**config.mk**
```make
export PLATFORM = asap7
export DESIGN_NAME = div_unit_flat
export DESIGN_NICKNAME = d
export VERILOG_FILES = /design/src/rtl/div_unit_pkg.sv /design/src/rtl/div_unit_if.sv /design/src/rtl/div_unit_step.sv /design/src/rtl/div_unit.sv /design/src/flat_wrapper.sv
export SDC_FILE = /design/constraint.sdc
export NUM_CORES = 1
export LEC_CHECK = 0
export ABC_AREA = 1
export BUFFER_PORTS_ARGS = -buffer_cell BUFx4_ASAP7_75t_R
export CORE_UTILIZATION = 55
export CORNER = TC
export DETAILED_ROUTE_END_ITERATION = 12
export PLACE_DENSITY = 0.9
export SLEW_MARGIN = 20
export SYNTH_ARGS = -nofsm -noshare
export SYNTH_HDL_FRONTEND = slang
export SYNTH_SLANG_ARGS = --single-unit
```
**constraint.sdc**
```tcl
# times in ps, capacitances in fF
create_clock -name clk -period 380 [get_ports clk]
set_clock_uncertainty 20 [all_clocks]
set_input_delay 19 -clock clk [delete_from_list [all_inputs] [get_ports clk]]
set_output_delay 19 -clock clk [all_outputs]
set_load 1 [all_outputs]
```
**src/rtl/div_unit_pkg.sv**
```systemverilog
// Shared definitions for the EX-stage divider: state encoding and sizing constants.
package cpu_defs_pkg;

  localparam int DIV_WIDTH = 32;
  localparam int DIV_ITER  = 32;
  localparam int DIV_CNT_W = 5;

  typedef enum logic [1:0] {
    IDLE = 2'd0,
    CALC = 2'd1,
    SIGN = 2'd2,
    DONE = 2'd3
  } div_state_t;

endpackage

```
**src/rtl/div_unit_if.sv**
```systemverilog
// Request/response bundle between the EX stage (master) and the divider (slave).
// start is sampled only while the divider is idle; done is a one-cycle result strobe.
interface div_unit_if #(
  parameter int WIDTH = cpu_defs_pkg::DIV_WIDTH
);

  logic             start;
  logic             sign;
  logic [WIDTH-1:0] dividend;
  logic [WIDTH-1:0] divisor;
  logic             cancel;
  logic             busy;
  logic             done;
  logic [WIDTH-1:0] quotient;
  logic [WIDTH-1:0] remainder;

  modport master (
    output start, sign, dividend, divisor, cancel,
    input  busy, done, quotient, remainder
  );

  modport slave (
    input  start, sign, dividend, divisor, cancel,
    output busy, done, quotient, remainder
  );

endinterface

```
**src/rtl/div_unit_step.sv**
```systemverilog
// One combinational restoring-division iteration on magnitudes:
// shift {rem,quo} left, trial-subtract the divisor, keep or restore.
module div_step #(
  parameter int WIDTH = 32
) (
  input  logic [WIDTH-1:0] rem,
  input  logic [WIDTH-1:0] quo,
  input  logic [WIDTH-1:0] div_mag,
  output logic [WIDTH-1:0] rem_next,
  output logic [WIDTH-1:0] quo_next
);

  logic [WIDTH:0] shifted;
  logic [WIDTH:0] trial;

  assign shifted = {rem, quo[WIDTH-1]};
  assign trial   = shifted - {1'b0, div_mag};

  // A negative trial implies shifted < div_mag, so its top bit is zero and can be dropped.
  assign rem_next = trial[WIDTH] ? shifted[WIDTH-1:0] : trial[WIDTH-1:0];
  assign quo_next = {quo[WIDTH-2:0], ~trial[WIDTH]};

endmodule

```
**src/rtl/div_unit.sv**
```systemverilog
// Iterative radix-2 restoring DIV/DIVU unit writing LO (quotient) and HI (remainder).
// Optional DIV_ZERO_FAST_EN: a zero divisor completes in one cycle with fixed results.
module div_unit
  import cpu_defs_pkg::*;
#(
  parameter int WIDTH = DIV_WIDTH,
  parameter int ITER  = DIV_ITER
) (
  input  logic       clk,
  input  logic       resetn,
  div_unit_if.slave  bus,
  output div_state_t state_dbg
);

  localparam int CNT_W = DIV_CNT_W;
  localparam logic [CNT_W-1:0] LAST = CNT_W'(ITER - 1);

  div_state_t       state;
  logic [CNT_W-1:0] count;
  logic [WIDTH-1:0] rem;
  logic [WIDTH-1:0] quo;
  logic [WIDTH-1:0] div_mag;
  logic             negq;
  logic             negr;
  logic             done_r;
  logic [WIDTH-1:0] quotient_r;
  logic [WIDTH-1:0] remainder_r;

  logic [WIDTH-1:0] dvd_mag;
  logic [WIDTH-1:0] dvs_mag;
  logic [WIDTH-1:0] step_rem;
  logic [WIDTH-1:0] step_quo;
  logic             fast_zero;

  assign dvd_mag = (bus.sign && bus.dividend[WIDTH-1]) ? (~bus.dividend + 1'b1) : bus.dividend;
  assign dvs_mag = (bus.sign && bus.divisor[WIDTH-1])  ? (~bus.divisor + 1'b1)  : bus.divisor;

`ifdef DIV_ZERO_FAST_EN
  assign fast_zero = (bus.divisor == '0);
`else
  assign fast_zero = 1'b0;
`endif

  div_step #(.WIDTH(WIDTH)) u_step (
    .rem      (rem),
    .quo      (quo),
    .div_mag  (div_mag),
    .rem_next (step_rem),
    .quo_next (step_quo)
  );

  always_ff @(posedge clk or negedge resetn) begin
    if (!resetn) begin
      state       <= IDLE;
      count       <= '0;
      rem         <= '0;
      quo         <= '0;
      div_mag     <= '0;
      negq        <= 1'b0;
      negr        <= 1'b0;
      done_r      <= 1'b0;
      quotient_r  <= '0;
      remainder_r <= '0;
    end else begin
      done_r <= 1'b0;
      if (bus.cancel) begin
        state <= IDLE;
      end else begin
        case (state)
          IDLE: begin
            count <= '0;
            if (bus.start) begin
              if (fast_zero) begin
                state       <= DONE;
                done_r      <= 1'b1;
                quotient_r  <= '1;
                remainder_r <= bus.dividend;
              end else begin
                state   <= CALC;
                rem     <= '0;
                quo     <= dvd_mag;
                div_mag <= dvs_mag;
                negq    <= bus.sign & (bus.dividend[WIDTH-1] ^ bus.divisor[WIDTH-1]);
                negr    <= bus.sign & bus.dividend[WIDTH-1];
              end
            end
          end
          CALC: begin
            rem   <= step_rem;
            quo   <= step_quo;
            count <= count + 1'b1;
            if (count == LAST) state <= SIGN;
          end
          SIGN: begin
            quotient_r  <= negq ? (~quo + 1'b1) : quo;
            remainder_r <= negr ? (~rem + 1'b1) : rem;
            done_r      <= 1'b1;
            state       <= DONE;
          end
          DONE: state <= IDLE;
          default: state <= IDLE;
        endcase
      end
    end
  end

  // A flush arriving in the DONE cycle must suppress the result strobe.
  assign bus.done      = done_r & ~bus.cancel;
  assign bus.busy      = bus.start | (state == CALC) | (state == SIGN);
  assign bus.quotient  = quotient_r;
  assign bus.remainder = remainder_r;
  assign state_dbg     = state;

endmodule

```
**src/flat_wrapper.sv**
```systemverilog
// flat-port wrapper written by rule: the top's interface ports become plain ports
module div_unit_flat import cpu_defs_pkg::*;
#(
  parameter int WIDTH = DIV_WIDTH,
  parameter int ITER  = DIV_ITER
)
  (clk, resetn, state_dbg, bus_start, bus_sign, bus_dividend, bus_divisor, bus_cancel, bus_busy, bus_done, bus_quotient, bus_remainder);
  div_unit_if #(.WIDTH(WIDTH)) bus_i ();
  input  logic clk;
  input  logic resetn;
  output div_state_t state_dbg;
  input wire logic [$bits(bus_i.start)-1:0] bus_start;
  input wire logic [$bits(bus_i.sign)-1:0] bus_sign;
  input wire logic [$bits(bus_i.dividend)-1:0] bus_dividend;
  input wire logic [$bits(bus_i.divisor)-1:0] bus_divisor;
  input wire logic [$bits(bus_i.cancel)-1:0] bus_cancel;
  output wire logic [$bits(bus_i.busy)-1:0] bus_busy;
  output wire logic [$bits(bus_i.done)-1:0] bus_done;
  output wire logic [$bits(bus_i.quotient)-1:0] bus_quotient;
  output wire logic [$bits(bus_i.remainder)-1:0] bus_remainder;
  assign bus_i.start = bus_start;
  assign bus_i.sign = bus_sign;
  assign bus_i.dividend = bus_dividend;
  assign bus_i.divisor = bus_divisor;
  assign bus_i.cancel = bus_cancel;
  assign bus_busy = bus_i.busy;
  assign bus_done = bus_i.done;
  assign bus_quotient = bus_i.quotient;
  assign bus_remainder = bus_i.remainder;
  div_unit #(.WIDTH(WIDTH), .ITER(ITER)) u_core (.clk(clk), .resetn(resetn), .bus(bus_i), .state_dbg(state_dbg));
endmodule
```
==> flow_summary.json, run 1 <==
{
  "tightest_slew_ps": 128,
  "setup_violations": 33,
  "drc": 0,
  "cell_internal_pwr_mw": 1.70,
  "synth-compound-area-share_pct": 24.3,
  "initial_core_util_pct": 55.4,
  "crit_path_start_kind": "flop",
  "whs_ps": 2.88,
  "synth_top_area_share_pct": 30.7,
  "cts_root_buf": "BUFx4",
  "yosysUniqueCellTypes": 46,
  "synth_xor_area_share_pct": 11.9,
  "clk_pin_slew_ps": 18,
  "cp.arrival_ps": 449,
  "crit_required_ps": 427,
  "power_frac_comb_pct": 53.3,
  "viasPerCell": 7.07,
  "grt_usage_pct": 13.9,
  "p_sw_share_pct": 38.8,
  "preCtsSetupSlack_ps": -10.5,
  "ir_drop_v": 0.00391,
  "cts_num_sinks": 170,
  "io_buffers": 136,
  "fin_crit_ps": 402,
  "synth.yosys.warnings": 1,
  "synth_cells": 1679,
  "hold_violations": 0,
  "maxSlewHeadroom_pct": 59.9,
  "grt_overflow_total": 0,
  "power_switching_mw": 1.08,
  "crit_fanout": 16,
  "clock_power_share_pct": 16.9,
  "power_density_nw_per_um2": 10300,
  "drt-wirelength-per-cell_um": 2.21,
  "synthFlopType": "DFFASRHQNx1",
  "io_pins": 137,
  "seqPwrFrac_pct": 29.8,
  "die_x_um": 21.5,
  "setup_tns_ps": -602,
  "syn_to_final_growth_pct": 27.5,
  "vias": 17500,
  "outcome": "finished with violations",
  "diodes": 0,
  "max-cap-violations": 0,
  "finalWorstSetupSlack_ps": -22.4,
  "die_h_um": 21.5,
  "synth-simple-area-share_pct": 24.9,
  "cts_tree": "built",
  "crit_type": "flop to flop",
  "cts-buffers-inserted": 17,
  "cts.path.max_buffers": 2,
  "violations": "setup timing",
  "fin_util_pct": 70.7,
  "final_nets": 2390,
  "drtIter0Drc": 420,
  "first_pass_iters": 4,
  "post-dp-hpwl_um": 3770,
  "drive_gt1_share_pct": 36.4,
  "async_flop_share_pct": 100,
  "grt_pass1_vias": 16200,
  "die_area_um2": 464,
  "routed_wl_um": 5470,
  "worstSkewPairLatency_ps": 90,
  "post_dp_cell_area_um2": 242,
  "rsz0062_at_grt": "yes",
  "row_count": 72,
  "grt_pass1_wl_um": 8250,
  "finalCritPeriodShare_pct": 106,
  "finalMaxSlewViolations": 0,
  "timing.fmax_ghz": 2.49,
  "ys_seq_area_share_pct": 30.7,
  "fin_area_um2": 268,
  "cts_max_level": 4,
  "p_leak_nw": 218,
  "syn_area_um2": 210,
  "synth_top_cell_by_area": "DFFASRHQNx1",
  "synth.ff_latch_count": 170,
  "syn_avg_cell_area_um2": 0.125,
  "postRouteAntennaNets": 0,
  "hold_path.class": "primary input to async pin",
  "cp-end-kind": "flop",
  "synth_comb_area_leader": "simple AND/OR/NAND/NOR gates",
  "synthAdderAreaFrac_pct": 0.222,
  "grt_max_degree": 58,
  "yosys-top-cells-area": "DFFASRHQNx1 (31%), NOR2x1 (9.2%), OAI21x1 (9.0%), XOR2x2 (8.1%), NAND2x1 (6.5%)",
  "core_um2": 379,
  "gp_congestion": 0.613
}
## layout by cell type, fill, tap and decap left out, types with 3 or more instances in the layout
master       Yosys  layout
INVx1          252     249
BUFx2           50     228
NOR2x1         222     216
DFFASRHQNx1    170     170
TIEHIx1          1     170
OAI21x1        162     162
NAND2x1        155     153
AO21x1         153     153
BUFx4            0     137
BUFx3            1     132
XOR2x2         106     106
AOI21x1         83      83
AND2x2          59      59
OA21x2          53      53
XNOR2x2         46      46
AND3x1          31      31
NAND3x1         21      21
BUFx10           1      21
OR3x1           20      20
NOR3x1          18      18
BUFx6f           9      13
OAI22x1         11      11
NOR2x2           3       9
AO22x1           9       9
INVx2            5       8
OR2x2            7       7
AND4x1           5       5
NAND2x2          3       5
INVx3            1       4
INVx6            0       3
## cells by family after synthesis
kind of cell / Yosys count
AND/OR/NAND/NOR: 552
flip-flops: 170
AO/OA/AOI/OAI: 477
buffers and inverters: 321
XOR/XNOR: 155
other: 1
adder cells (fa/ha/maj): 3
## critical path, stage by stage (launching register included)
cell and delay (ps):
DFFASRHQNx1 62, INVx1 15, NAND2x1 16, FAx1 34, INVx1 16, NAND2x1 20
AOI21x1 17, NAND2x1 20, AOI21x1 17, OAI21x1 16, NAND2x1 16, XOR2x2 49
BUFx12f 28, NOR2x1 16, OAI21x1 15
## final timing paths
check                                         start                       end  slack, ps  depth (start not counted)
max                               u_core.div_mag[0]             u_core.rem[9]        -22                         14
min                                          resetn        u_core.div_mag[16]          3                          7
max reg2reg                       u_core.div_mag[0]             u_core.rem[9]        -22                         14
min reg2reg                u_core.bus.remainder[12]  u_core.bus.remainder[12]         37                          1
max in group asynchronous                    resetn             u_core.quo[6]        230                          9
min in group clk                    bus_divisor[13]        u_core.div_mag[13]          4                          5
## power groups by stage
stage	combinational (mW)	sequential (mW)	clock, mW
floorplan	0.972	0.812	0
finish	1.48	0.826	0.468
detailed placement	1.35	0.832	0
global placement	1.33	0.828	0
CTS	1.44	0.822	0.467
global route	1.54	0.836	0.483
## sequential cells by signal, indices dropped and copies added, names as in the netlist
name and flops:
u_core.bus.quotient 32, u_core.bus.remainder 32, u_core.div_mag 32, u_core.quo 32, u_core.rem 32, u_core.count 5
u_core.state_dbg 2, u_core.done_r 1, u_core.negq 1, u_core.negr 1
## final cells by class
| class | count | area (µm²) |
|---|---|---|
| Fill cell | 1573 | 111 |
| Clock buffer | 22 | 4.36 |
| Inverter | 259 | 11.5 |
| Timing Repair Buffer | 515 | 45.4 |
| Clock inverter | 9 | 1.34 |
| Multi-Input combinational cell | 1187 | 129 |
| Tap cell | 144 | 4.20 |
| Sequential cell | 170 | 64.4 |
| Tie cell | 170 | 7.44 |
## per-stage QoR
| step | total power, mW | instances |
|---|---|---|
| floorplan | 1.78 | 1848 |
| global placement | 2.16 | 2194 |
| detailed placement | 2.18 | 2194 |
| CTS | 2.73 | 2458 |
| global route | 2.86 | 2476 |
| finish | 2.77 | 2476 |
## Yosys cell counts (all sizes together), types with 11 or more instances
cell and instances:
OAI22 11, AOI21 83, AND2 60, XNOR2 48, AO21 153, NOR3 19
XOR2 107, INV 259, NAND2 158, OA21 53, AND3 32, NOR2 225
BUF 62, OAI21 162, DFFASRHQN 170, OR3 20, NAND3 23
## layer usage
layer,track usage (%),up-vias,wire [µm]
M4,4.07,175,852
M1,-,6444,-
M2,32.7,9390,1780
M7,0,-,0
M5,3.54,2,167
M3,28.0,1497,2670
M6,0,0,0
## repair_timing
item | CTS | global route
endpoints found under the hold margin | 204 | 5
gates resized for setup | 4 | 14
pin swaps | 7 | 11
endpoints found under the setup margin | 42 | 60
gates cloned | 0 | 1
hold buffers | 224 | 4
setup buffers | 9 | 11
Note: power is estimated with default switching activity, not from simulation.
==> run 2: changes to the inputs <==
- ABC_AREA: 1 -> unset
==> flow_summary.json, run 2 <==
{
  "synthFlopType": "DFFASRHQNx1",
  "preCtsSetupSlack_ps": -84.2,
  "highest_layer": "M7",
  "max-cap-violations": 0,
  "yosysMostFrequentCell": "DFFASRHQNx1",
  "ys_seq_area_share_pct": 33.9,
  "seqPwrFrac_pct": 24.7,
  "drt-m2-wl_um": 1630,
  "cell_internal_pwr_mw": 2.25,
  "synth.ff_latch_count": 170,
  "power_mw": 3.62,
  "core_um2": 340,
  "power_switching_mw": 1.38,
  "post-dp-hpwl_um": 3580,
  "rsz0062_at_grt": "yes",
  "timing.fmax_ghz": 2.08,
  "fin_crit_ps": 480,
  "synth_top_area_share_pct": 33.9,
  "synth.top_cells.by_count": "DFFASRHQNx1 (170), AO21x1 (152), AND2x2 (129)",
  "crit_type": "flop to flop",
  "drt-wirelength-per-cell_um": 2.57,
  "drc": 0,
  "grt_overflow_total": 0,
  "final_nets": 2183,
  "drtIter0Drc": 531,
  "cts_max_level": 4,
  "final_cell_mix": "BUFx3 (267), DFFASRHQNx1 (170), TIEHIx1 (170), BUFx2 (169), AO21x1 (148)",
  "post_dp_cell_area_um2": 234,
  "wl_m3_um": 3010,
  "gp_congestion": 0.621,
  "worstSkewPairLatency_ps": 91,
  "fin_util_pct": 75.4,
  "cts_root_buf": "BUFx4",
  "cp-end-kind": "flop",
  "synth_cells": 1420,
  "grt_pass1_vias": 16000,
  "cp.arrival_ps": 539,
  "finalMaxSlewViolations": 0,
  "hold_violations": 0,
  "initial_core_util_pct": 56.0,
  "whs_ps": 2.80,
  "clock_power_share_pct": 12.9,
  "crit_fanout": 13,
  "finalCritPeriodShare_pct": 126,
  "cts_num_sinks": 170,
  "p_leak_nw": 225,
  "synth.yosys.warnings": 1,
  "vias": 17700,
  "cts-buffers-inserted": 17,
  "yosysUniqueCellTypes": 33,
  "finalNonFillerCells": 2262,
  "violations": "setup timing",
  "crit_path_start_kind": "flop",
  "grt_pass1_wl_um": 8630,
  "wl_m4_um": 882,
  "hold_path.class": "primary input to flop",
  "place_inst": 2034,
  "final_common_cell": "BUFx3",
  "row_count": 68,
  "power_density_nw_per_um2": 14100,
  "setup_tns_ps": -4208,
  "power_frac_comb_pct": 62.4,
  "setup_violations": 66,
  "grt_max_degree": 72,
  "outcome": "finished with violations",
  "cts_tree": "built",
  "die_x_um": 20.6,
  "first_pass_iters": 4,
  "die_area_um2": 424,
  "p_sw_share_pct": 38.0,
  "drive_gt1_share_pct": 52.8,
  "die_h_um": 20.6,
  "io_pins": 137,
  "maxSlewHeadroom_pct": 35.9,
  "routed_wl_um": 5820,
  "yosys-top-cells-area": "DFFASRHQNx1 (34%), XNOR2x2 (10%), AO21x1 (7.0%), AND2x2 (5.9%), OA21x2 (4.6%)",
  "diodes": 0,
  "grt_usage_pct": 15.9,
  "viasPerCell": 7.82,
  "syn_area_um2": 190,
  "clk_pin_slew_ps": 21,
  "crit_required_ps": 439,
  "postRouteAntennaNets": 0,
  "cts.path.max_buffers": 2,
  "fin_area_um2": 256,
  "async_flop_share_pct": 100,
  "syn_avg_cell_area_um2": 0.134,
  "io_buffers": 136,
  "tightest_slew_ps": 205,
  "ir_drop_v": 0.00565,
  "syn_to_final_growth_pct": 34.7,
  "synth_top_cell_by_area": "DFFASRHQNx1",
  "finalWorstSetupSlack_ps": -100
}
run 2: power groups by stage:
stage	clock network [mW]	logic [mW]	registers, mW
after global routing	0.482	2.32	0.901
after CTS	0.463	2.16	0.886
after detailed placement	0	2.07	0.898
after floorplan	0	1.40	0.890
after global placement	0	2.03	0.891
final	0.468	2.26	0.894
run 2: worst paths after layout:
path / start / end / slack [ps] / cells past startpoint
max in group asynchronous: resetn / u_core.bus.quotient[20] / 261 / 7
worst min register to register: u_core.bus.remainder[27] / u_core.bus.remainder[27] / 40 / 1
worst max register to register: u_core.div_mag[0] / u_core.rem[21] / -100 / 14
min in group asynchronous: resetn / u_core.bus.remainder[10] / 11 / 7
worst min-delay path: bus_divisor[1] / u_core.div_mag[5] / 3 / 6
worst max-delay path: u_core.div_mag[0] / u_core.rem[21] / -100 / 14
run 2: worst max-delay path: stages (launching register included):
cell and delay, ps:
DFFASRHQNx1 67, INVx2 18, NAND2x2 11, FAx1 40
NOR2x1 19, MAJx2 31, OA211x2 38, AOI21x1 22
OAI21x1 21, NAND3x1 24, AO221x2 39, BUFx6f 26
AND2x2 23, XNOR2x2 34, AO32x1 33
run 2: layer usage:
metal  vias to the layer above  global-route usage (%)
M7                           -                       0
M6                           2                  0.0882
M5                          16                    5.20
M4                         314                    4.79
M3                        1882                    34.3
M2                        9358                    33.3
M1                        6113                       -
run 2: layout make-up:
type | count | area (µm²)
fillers | 1260 | 83.8
well taps | 136 | 3.97
multi-input cells | 1036 | 116
tie cells | 170 | 7.44
inverters | 126 | 5.55
clock inverters | 14 | 3.09
clock buffers | 18 | 3.44
flip-flops and latches | 170 | 64.4
repair buffers | 592 | 52.7
run 2: cell families after synthesis:
group                    count (synthesis)  synth area share, %
adder cells (fa/ha/maj)                 18                 1.28
other                                    1               0.0230
flip-flops                             170                 33.9
AO/OA/AOI/OAI                          424                 24.1
buffers and inverters                  213                 6.23
XOR/XNOR                               162                 13.7
AND/OR/NAND/NOR                        432                 20.8
run 2: repair_timing:
item,4_1_cts,5_1_grt
endpoints found under the setup margin,57,68
hold endpoints to repair,149,8
pin swaps,24,27
setup buffers,17,11
cloned,0,1
hold buffers,163,9
